$ cat src/rtl/block_data_memory_if.sv
// ---------------------------------------------------------------------------
// block_data_memory_if
//   Cache-to-memory block bus used between the data cache and the
//   block-organised data memory.
//
//   Handshake (read/write/busywait):
//     The cache raises read or write with address/writedata and holds
//     all of them until busywait is low in a cycle after the request was
//     taken. If memory is idle, busywait rises in the same cycle the
//     request appears. It stays high through the whole access. It then
//     drops for exactly one cycle, in which readdata is valid for a read.
//     The cache samples readdata at the posedge closing that cycle.
//     Request lines still high in that low cycle belong to the finished
//     request and are ignored.
//
//   Signals
//     read      cache -> mem  block read request
//     write     cache -> mem  block write request (wins if both high)
//     address   cache -> mem  block address
//     writedata cache -> mem  block to store
//     readdata  mem -> cache  block from last completed read (registered)
//     busywait  mem -> cache  request pending / in progress
// ---------------------------------------------------------------------------
interface block_data_memory_if #(
  parameter int ADDR_BITS  = 6,
  parameter int BLOCK_BITS = 32
);
  logic                  read;
  logic                  write;
  logic [ADDR_BITS-1:0]  address;
  logic [BLOCK_BITS-1:0] writedata;
  logic [BLOCK_BITS-1:0] readdata;
  logic                  busywait;

  modport master (
    output read, write, address, writedata,
    input  readdata, busywait
  );

  modport slave (
    input  read, write, address, writedata,
    output readdata, busywait
  );
endinterface

$ cat src/rtl/block_data_memory.sv
// ---------------------------------------------------------------------------
// block_data_memory
//   Block-organised data memory sitting behind the data cache. It services
//   one block read or write per request. Every access spends a fixed
//   ACCESS_CYCLES clock cycles in ACCESS, so cache miss and write-back
//   paths stall the way real main memory would make them stall.
//
//   Ports
//     clock        clock; all state updates on posedge
//     reset        asynchronous, active-high reset
//     mem_bus      slave side of block_data_memory_if
//                  (read/write/address/writedata in; readdata/busywait out)
//     state_debug  current FSM state (0 IDLE, 1 ACCESS, 2 DONE)
// ---------------------------------------------------------------------------
module block_data_memory #(
  parameter int ADDR_BITS     = 6,
  parameter int BLOCK_BITS    = 32,
  parameter int ACCESS_CYCLES = 5
) (
  input  logic                 clock,
  input  logic                 reset,
  block_data_memory_if.slave   mem_bus,
  output logic [1:0]           state_debug
);

  localparam int DEPTH = 2 ** ADDR_BITS;
  localparam int CNT_W = (ACCESS_CYCLES > 1) ? $clog2(ACCESS_CYCLES) : 1;

  typedef enum logic [1:0] {
    IDLE   = 2'd0,
    ACCESS = 2'd1,
    DONE   = 2'd2
  } state_t;

  state_t                state_q;
  state_t                state_next;
  logic [CNT_W-1:0]      counter_q;
  logic [ADDR_BITS-1:0]  addr_q;
  logic [BLOCK_BITS-1:0] data_q;
  logic                  op_write_q;
  logic [BLOCK_BITS-1:0] mem [DEPTH];

  logic request;
  assign request = mem_bus.read | mem_bus.write;

  assign state_debug = state_q;

  // State register
  always_ff @(posedge clock or posedge reset) begin
    if (reset) begin
      state_q <= IDLE;
    end else begin
      state_q <= state_next;
    end
  end

  // Next-state logic
  always_comb begin
    state_next = state_q;
    case (state_q)
      IDLE:    if (request) state_next = ACCESS;
      ACCESS:  if (counter_q == '0) state_next = DONE;
      DONE:    state_next = IDLE;
      default: state_next = IDLE;
    endcase
  end

  // Output logic. In IDLE busywait follows the request lines directly,
  // so the cache stalls in the same cycle it raises a request. Reset
  // forces it low even if the cache is still holding a request.
  always_comb begin
    mem_bus.busywait = 1'b0;
    if (!reset) begin
      case (state_q)
        IDLE:    mem_bus.busywait = request;
        ACCESS:  mem_bus.busywait = 1'b1;
        default: mem_bus.busywait = 1'b0;
      endcase
    end
  end

  // Datapath. The request is captured once in IDLE. ACCESS works only
  // from the captured copy, so the cache may change or drop its lines
  // mid-access without effect. readdata moves only when a read completes.
  always_ff @(posedge clock or posedge reset) begin
    if (reset) begin
      counter_q        <= '0;
      addr_q           <= '0;
      data_q           <= '0;
      op_write_q       <= 1'b0;
      mem_bus.readdata <= '0;
      for (int i = 0; i < DEPTH; i++) begin
        mem[i] <= '0;
      end
    end else begin
      case (state_q)
        IDLE: begin
          if (request) begin
            addr_q     <= mem_bus.address;
            data_q     <= mem_bus.writedata;
            op_write_q <= mem_bus.write;
            counter_q  <= CNT_W'(ACCESS_CYCLES - 1);
          end
        end
        ACCESS: begin
          if (counter_q == '0) begin
            if (op_write_q) begin
              mem[addr_q] <= data_q;
            end else begin
              mem_bus.readdata <= mem[addr_q];
            end
          end else begin
            counter_q <= counter_q - 1'b1;
          end
        end
        default: ;
      endcase
    end
  end

endmodule

$ cat src/flat_wrapper.sv
// flat-port wrapper written by rule: the top's interface ports become plain ports
module block_data_memory_flat 
#(
  parameter int ADDR_BITS     = 6,
  parameter int BLOCK_BITS    = 32,
  parameter int ACCESS_CYCLES = 5
)
  (clock, reset, state_debug, mem_bus_read, mem_bus_write, mem_bus_address, mem_bus_writedata, mem_bus_readdata, mem_bus_busywait);
  block_data_memory_if #(.ADDR_BITS(ADDR_BITS), .BLOCK_BITS(BLOCK_BITS)) mem_bus_i ();
  input  logic clock;
  input  logic reset;
  output logic [1:0] state_debug;
  input wire logic [$bits(mem_bus_i.read)-1:0] mem_bus_read;
  input wire logic [$bits(mem_bus_i.write)-1:0] mem_bus_write;
  input wire logic [$bits(mem_bus_i.address)-1:0] mem_bus_address;
  input wire logic [$bits(mem_bus_i.writedata)-1:0] mem_bus_writedata;
  output wire logic [$bits(mem_bus_i.readdata)-1:0] mem_bus_readdata;
  output wire logic [$bits(mem_bus_i.busywait)-1:0] mem_bus_busywait;
  assign mem_bus_i.read = mem_bus_read;
  assign mem_bus_i.write = mem_bus_write;
  assign mem_bus_i.address = mem_bus_address;
  assign mem_bus_i.writedata = mem_bus_writedata;
  assign mem_bus_readdata = mem_bus_i.readdata;
  assign mem_bus_busywait = mem_bus_i.busywait;
  block_data_memory #(.ADDR_BITS(ADDR_BITS), .BLOCK_BITS(BLOCK_BITS), .ACCESS_CYCLES(ACCESS_CYCLES)) u_core (.clock(clock), .reset(reset), .mem_bus(mem_bus_i), .state_debug(state_debug));
endmodule
$ cat config.mk
export PLATFORM = asap7
export DESIGN_NAME = block_data_memory_flat
export DESIGN_NICKNAME = d
export VERILOG_FILES = /design/src/rtl/block_data_memory_if.sv /design/src/rtl/block_data_memory.sv /design/src/flat_wrapper.sv
export SDC_FILE = /design/constraint.sdc
export NUM_CORES = 2
export LEC_CHECK = 0
export ABC_AREA = 1
export BUFFER_PORTS_ARGS = -buffer_cell BUFx2_ASAP7_75t_R
export CORE_MARGIN = 1.5
export CORE_UTILIZATION = 30
export CORNER = BC
export DETAILED_ROUTE_END_ITERATION = 7
export SKIP_LAST_GASP = 1
export SYNTH_ARGS = -nofsm -noshare
export SYNTH_HDL_FRONTEND = slang
export SYNTH_SLANG_ARGS = --single-unit
export TNS_END_PERCENT = 30
$ cat constraint.sdc
# times in ps, capacitances in fF
create_clock -name clock -period 8090 [get_ports clock]
set_input_delay 809 -clock clock [delete_from_list [all_inputs] [get_ports clock]]
set_output_delay 809 -clock clock [all_outputs]
set_load 1 [all_outputs]
# Word-level counts from Yosys, hierarchy flattened
# Cells that the tools add are included.
[word_totals]
word_cells = 103
regBits = 2124
[op_classes]
n_reduce_logical = 9
n_mux = 14
n_bitwise = 3
addsub = 1
n_eq_ne = 4
magnitude_cmp = 2
[ops]
columns = ["operator", "count"]
rows = [
  ["bitwise mux 2048 bit", 1],
  ["binary-select mux 32 bit (select 6 bit)", 1],
  ["demux 32 bit (select 6 bit)", 1],
  ["2-to-1 mux 32 bit", 3],
  ["AND reduction 3 bit", 3],
  [">= comparator 7 bit (second input constant)", 1],
  ["less-than comparator 7 x 1 -> 1 bit (second input constant)", 1],
  ["NOT 6 -> 7 bit", 1],
  ["2-to-1 mux 3 bit", 2],
  ["one-hot mux 3 bit (2 select lines)", 1],
  ["2-to-1 mux 2 bit", 2],
  ["inequality test 2 x 1 -> 1 bit (second input constant)", 2],
  ["one-hot mux 2 bit (2 select lines)", 1],
  ["AND reduction 2 bit", 2],
  ["zero test 3 bit", 1],
  ["subtractor 3 x 1 -> 3 bit (second input constant)", 1],
  ["equality test 2 x 1 -> 1 bit (second input constant)", 1],
  ["zero test 2 bit", 1],
  ["inequality test 2 bit (second input constant)", 1],
  ["one-hot mux 1 bit (2 select lines)", 1],
  ["nonzero test 2 bit", 1],
  ["logical AND 1 bit", 1],
  ["2-to-1 mux 1 bit", 1],
  ["NOT 1 bit", 1],
  ["OR 1 bit", 1],
]

# Depth between registers and ports, before layout
[depth]
depth_word = 6
mapped_depth = 13

# Worst setup path before layout
# No wires, ideal clock.
[synth_path]
path_type = "input-to-output"
start = "input reset"
end = "output mem_bus_busywait"
path_slack_ps = 1590.4
t_arrival_ps = 5690.6
stages = 2
path_cell_list = "INVx1 > OA21x2"
[synth_between]
elab_chain_len = 1
[synth_lines]
columns = ["element", "line_no", "text"]
rows = [
  ["start: declaration", "flat_wrapper.sv:11", "input logic reset;"],
  ["2-to-1 mux 1 bit", "block_data_memory.sv:73", "if (!reset) begin"],
  ["end: declaration", "flat_wrapper.sv:18", "output wire logic [$bits(mem_bus_i.busywait)-1:0] mem_bus_busywait;"],
]
# Every way passes these cells.

# Worst setup path in the final report
[layout_path]
start = "input mem_bus_write"
end = "output mem_bus_busywait"
[layout_between]
elab_chain_len = 3
[layout_lines]
columns = ["element", "line_no", "text"]
rows = [
  ["start: declaration", "flat_wrapper.sv:14", "input wire logic [$bits(mem_bus_i.write)-1:0] mem_bus_write;"],
  ["OR 1 bit", "block_data_memory.sv:44", "assign request = mem_bus.read | mem_bus.write;"],
  ["one-hot mux 1 bit (2 select lines)", "block_data_memory.sv:74", "case (state_q)"],
  ["2-to-1 mux 1 bit", "block_data_memory.sv:73", ""],
]
# Every way passes these cells.

==> impl_metrics.json <==
{
  "maxSlewViolCount": 47,
  "clock-skew-final_ps": 12.2,
  "grt_max_degree": 110,
  "grt_overflow": 0,
  "r2r_start": "u_core.addr_q[0]",
  "r2r_end": "u_core.mem_bus.readdata[10]",
  "synth-seq-cells": 2124,
  "place_inst": 14400,
  "worstPathArrival_ps": 921,
  "wire_per_inst_um": 3.05,
  "reg2reg_slack_ps": 7421,
  "first_iter_violations": 2572,
  "ctsLongestPathBuffers": 4,
  "htree_levels": 3,
  "p_comb_share_pct": 43.8,
  "synth_comb_area_leader": "simple AND/OR/NAND/NOR gates",
  "hold_buffers": 0,
  "drc": 0,
  "synth_top_area_share_pct": 46.9,
  "violations": "slew limit",
  "critPathKind": "in -> out",
  "drive_gt1_share_pct": 19.3,
  "num_io_pins": 77,
  "portBuffers": 76,
  "synth-compound-area-share_pct": 22.6,
  "pwr-share-seq_pct": 32.0,
  "cts_tree": "built",
  "cts_root_buf": "BUFx16f",
  "fin_crit_ps": 1730,
  "clock_sinks": 2124,
  "critPathLaunch": "mem_bus_write",
  "die_w_um": 78.6,
  "worstRegToRegCells": 13,
  "nets": 13600,
  "cts_resized": 0,
  "finalHoldViolations": 0,
  "powerDensity_mw_per_mm2": 843,
  "setup_tns_ps": 0,
  "gp_congestion": 0.561,
  "finish.utilization_pct": 32.4,
  "dp_hpwl_mm": 26.3,
  "rows": 279,
  "layoutNonFillerInstCount": 14700,
  "clk_latency_ps": 115,
  "worst_ep_required_time_ps": 7281,
  "slew_headroom_pct": -5.88,
  "coreArea_mm2": 0.00569,
  "dieArea_mm2": 0.00618,
  "first_pass_iters": 6,
  "synthXorXnorAreaFrac_pct": 0,
  "syn_inst": 12100,
  "worst_pin_slew_ps": 339,
  "post-route-period-util_pct": 21.4,
  "ys.warnings.count": 1,
  "slowest_delay_ps": 41,
  "cp_slowest_cell": "NOR2x2",
  "dr_total_vias": 115000,
  "grt_pass1_wl_mm": 64.0,
  "cts_setup_buffers": 0,
  "ys_types": 31,
  "p_sw_mw": 0.691,
  "grt_pass1_vias": 97400,
  "critPathCaptureType": "output pin",
  "synthTopCellsByArea": "DFFASRHQNx1 47%, NOR2x1 14%, OA21x2 11%, NAND2x1 8.6%, AO21x1 4.8%",
  "leakage_nw": 896,
  "drtAntennaViolNets": 0,
  "initial_core_util_pct": 30.1,
  "path_common_cell": "BUFx2",
  "grt_use_total_pct": 8.43,
  "final_cell_mix": "2739 x NOR2x1, 2124 x DFFASRHQNx1, 2124 x TIEHIx1",
  "final_common_cell": "NOR2x1",
  "setup-violations-final": 0,
  "p_int_mw": 0.866,
  "dieHeight_um": 78.6,
  "drv_cap": 0,
  "crit_fanout": 28,
  "synthToLayoutAreaGrowth_pct": 7.61,
  "postSynthAreaPerCell_um2": 0.142,
  "hp-class": "reg -> reg",
  "rsz0062_at_grt": "no",
  "fmax_ghz": 0.578,
  "ir_worst_vdd_mv": 0.693,
  "yosysSeqAreaShare_pct": 46.9,
  "antenna_cells": 0,
  "worst_setup_path_start_kind": "primary input",
  "clkSlewWorstSetupHoldPaths_ps": 13,
  "syn_area_mm2": 0.00172,
  "p_sw_share_pct": 44.3,
  "path_cells": "BUFx2 -> NOR2x1 -> NOR2x2 -> OA21x2 -> BUFx2",
  "synth.largest_area_cell": "DFFASRHQNx1",
  "synthSimpleGateAreaFrac_pct": 24.5,
  "status": "finished, violations left",
  "p_clk_share_pct": 24.2,
  "via_per_inst": 7.87,
  "setup.worst_path.end": "mem_bus_busywait",
  "numCtsBuffers": 118,
  "synth_adder_area_share_pct": 0,
  "drt_wl_total_mm": 44.7
}
## routing by layer
layer | global-route usage (%) | routed length, um | share of wire (%)
M2 | 21.1 | 17700 | 40
M6 | 0 | 31 | 0.069
M5 | 0.879 | 602 | 1.3
M4 | 2.04 | 4770 | 11
M3 | 17.1 | 21600 | 48
M7 | 0 | 0 | 0
## critical path, delay by kind of cell
family                 cells  cell delay, ps
AND/OR/NAND/NOR            2              53
AO/OA/AOI/OAI              1              30
buffers and inverters      2              26
## power by group through the flow
stage | combinational [mW] | clock (mW) | sequential (mW)
detailed placement | 0.678 | 0 | 0.505
CTS | 0.680 | 0.379 | 0.499
global route | 0.710 | 0.390 | 0.504
floorplan | 0.589 | 0 | 0.506
finish | 0.682 | 0.377 | 0.499
global placement | 0.677 | 0 | 0.506
## cell families (layout without fill, tap and decap cells)
logic type	Yosys count	in the layout
other	1	2124
flip-flops	2124	2124
AO/OA/AOI/OAI	3816	3816
AND/OR/NAND/NOR	4673	4673
buffers and inverters	1470	934
## flip-flops by register name, indices dropped and copies added (netlist names)
signal and flops:
u_core.data_q 32, u_core.counter_q 3, u_core.op_write_q 1, u_core.mem 2048, u_core.state_debug 2, u_core.addr_q 6
u_core.mem_bus.readdata 32
## cell usage after synthesis (all sizes together)
cell / instances
AND2: 13
AND3: 36
AND4: 1
AO21: 1076
AO32: 1
AOI21: 320
AOI211: 1
AOI22: 3
BUF: 1050
DFFASRHQN: 2124
INV: 420
NAND2: 1744
NAND3: 97
NOR2: 2765
OA21: 1879
OAI21: 535
OAI22: 1
OR2: 15
OR3: 2
TIEHI: 1
## layout make-up
| cell class | instances | area, um^2 |
|---|---|---|
| clock buffer | 176 | 61.0 |
| clock inverter | 39 | 3.50 |
| fill | 25800 | 3850 |
| inverter | 420 | 18.7 |
| multi-input combinational | 8489 | 809 |
| sequential | 2124 | 805 |
| tap | 979 | 28.5 |
| tie | 2124 | 92.9 |
| timing repair buffer | 299 | 28.3 |
## through the flow
step | hold slack (ps) | worst slack (ps) | area (um^2) | power, mW
finish | 40.1 | 6360 | 1850 | 1.56
floorplan | 38.0 | 1590 | 1810 | 1.09
detailed placement | 40.0 | 6355 | 1780 | 1.18
global placement | 39.8 | 6352 | 1780 | 1.18
global route | 42.0 | 6353 | 1850 | 1.60
CTS | 40.2 | 6355 | 1850 | 1.56
## worst min path at each step
stage,startpoint,to,slack [ps],cells past startpoint
6_report,u_core.counter_q[0],u_core.counter_q[0],40,1
5_1_grt,u_core.counter_q[0],u_core.counter_q[0],42,1
4_1_cts,u_core.counter_q[0],u_core.counter_q[0],40,1
3_5_place_dp,u_core.counter_q[0],u_core.counter_q[0],40,1
3_3_place_gp,u_core.counter_q[0],u_core.counter_q[0],40,1
2_1_floorplan,u_core.counter_q[0],u_core.counter_q[0],38,1
No activity file was read; power rests on OpenSTA's default activity.
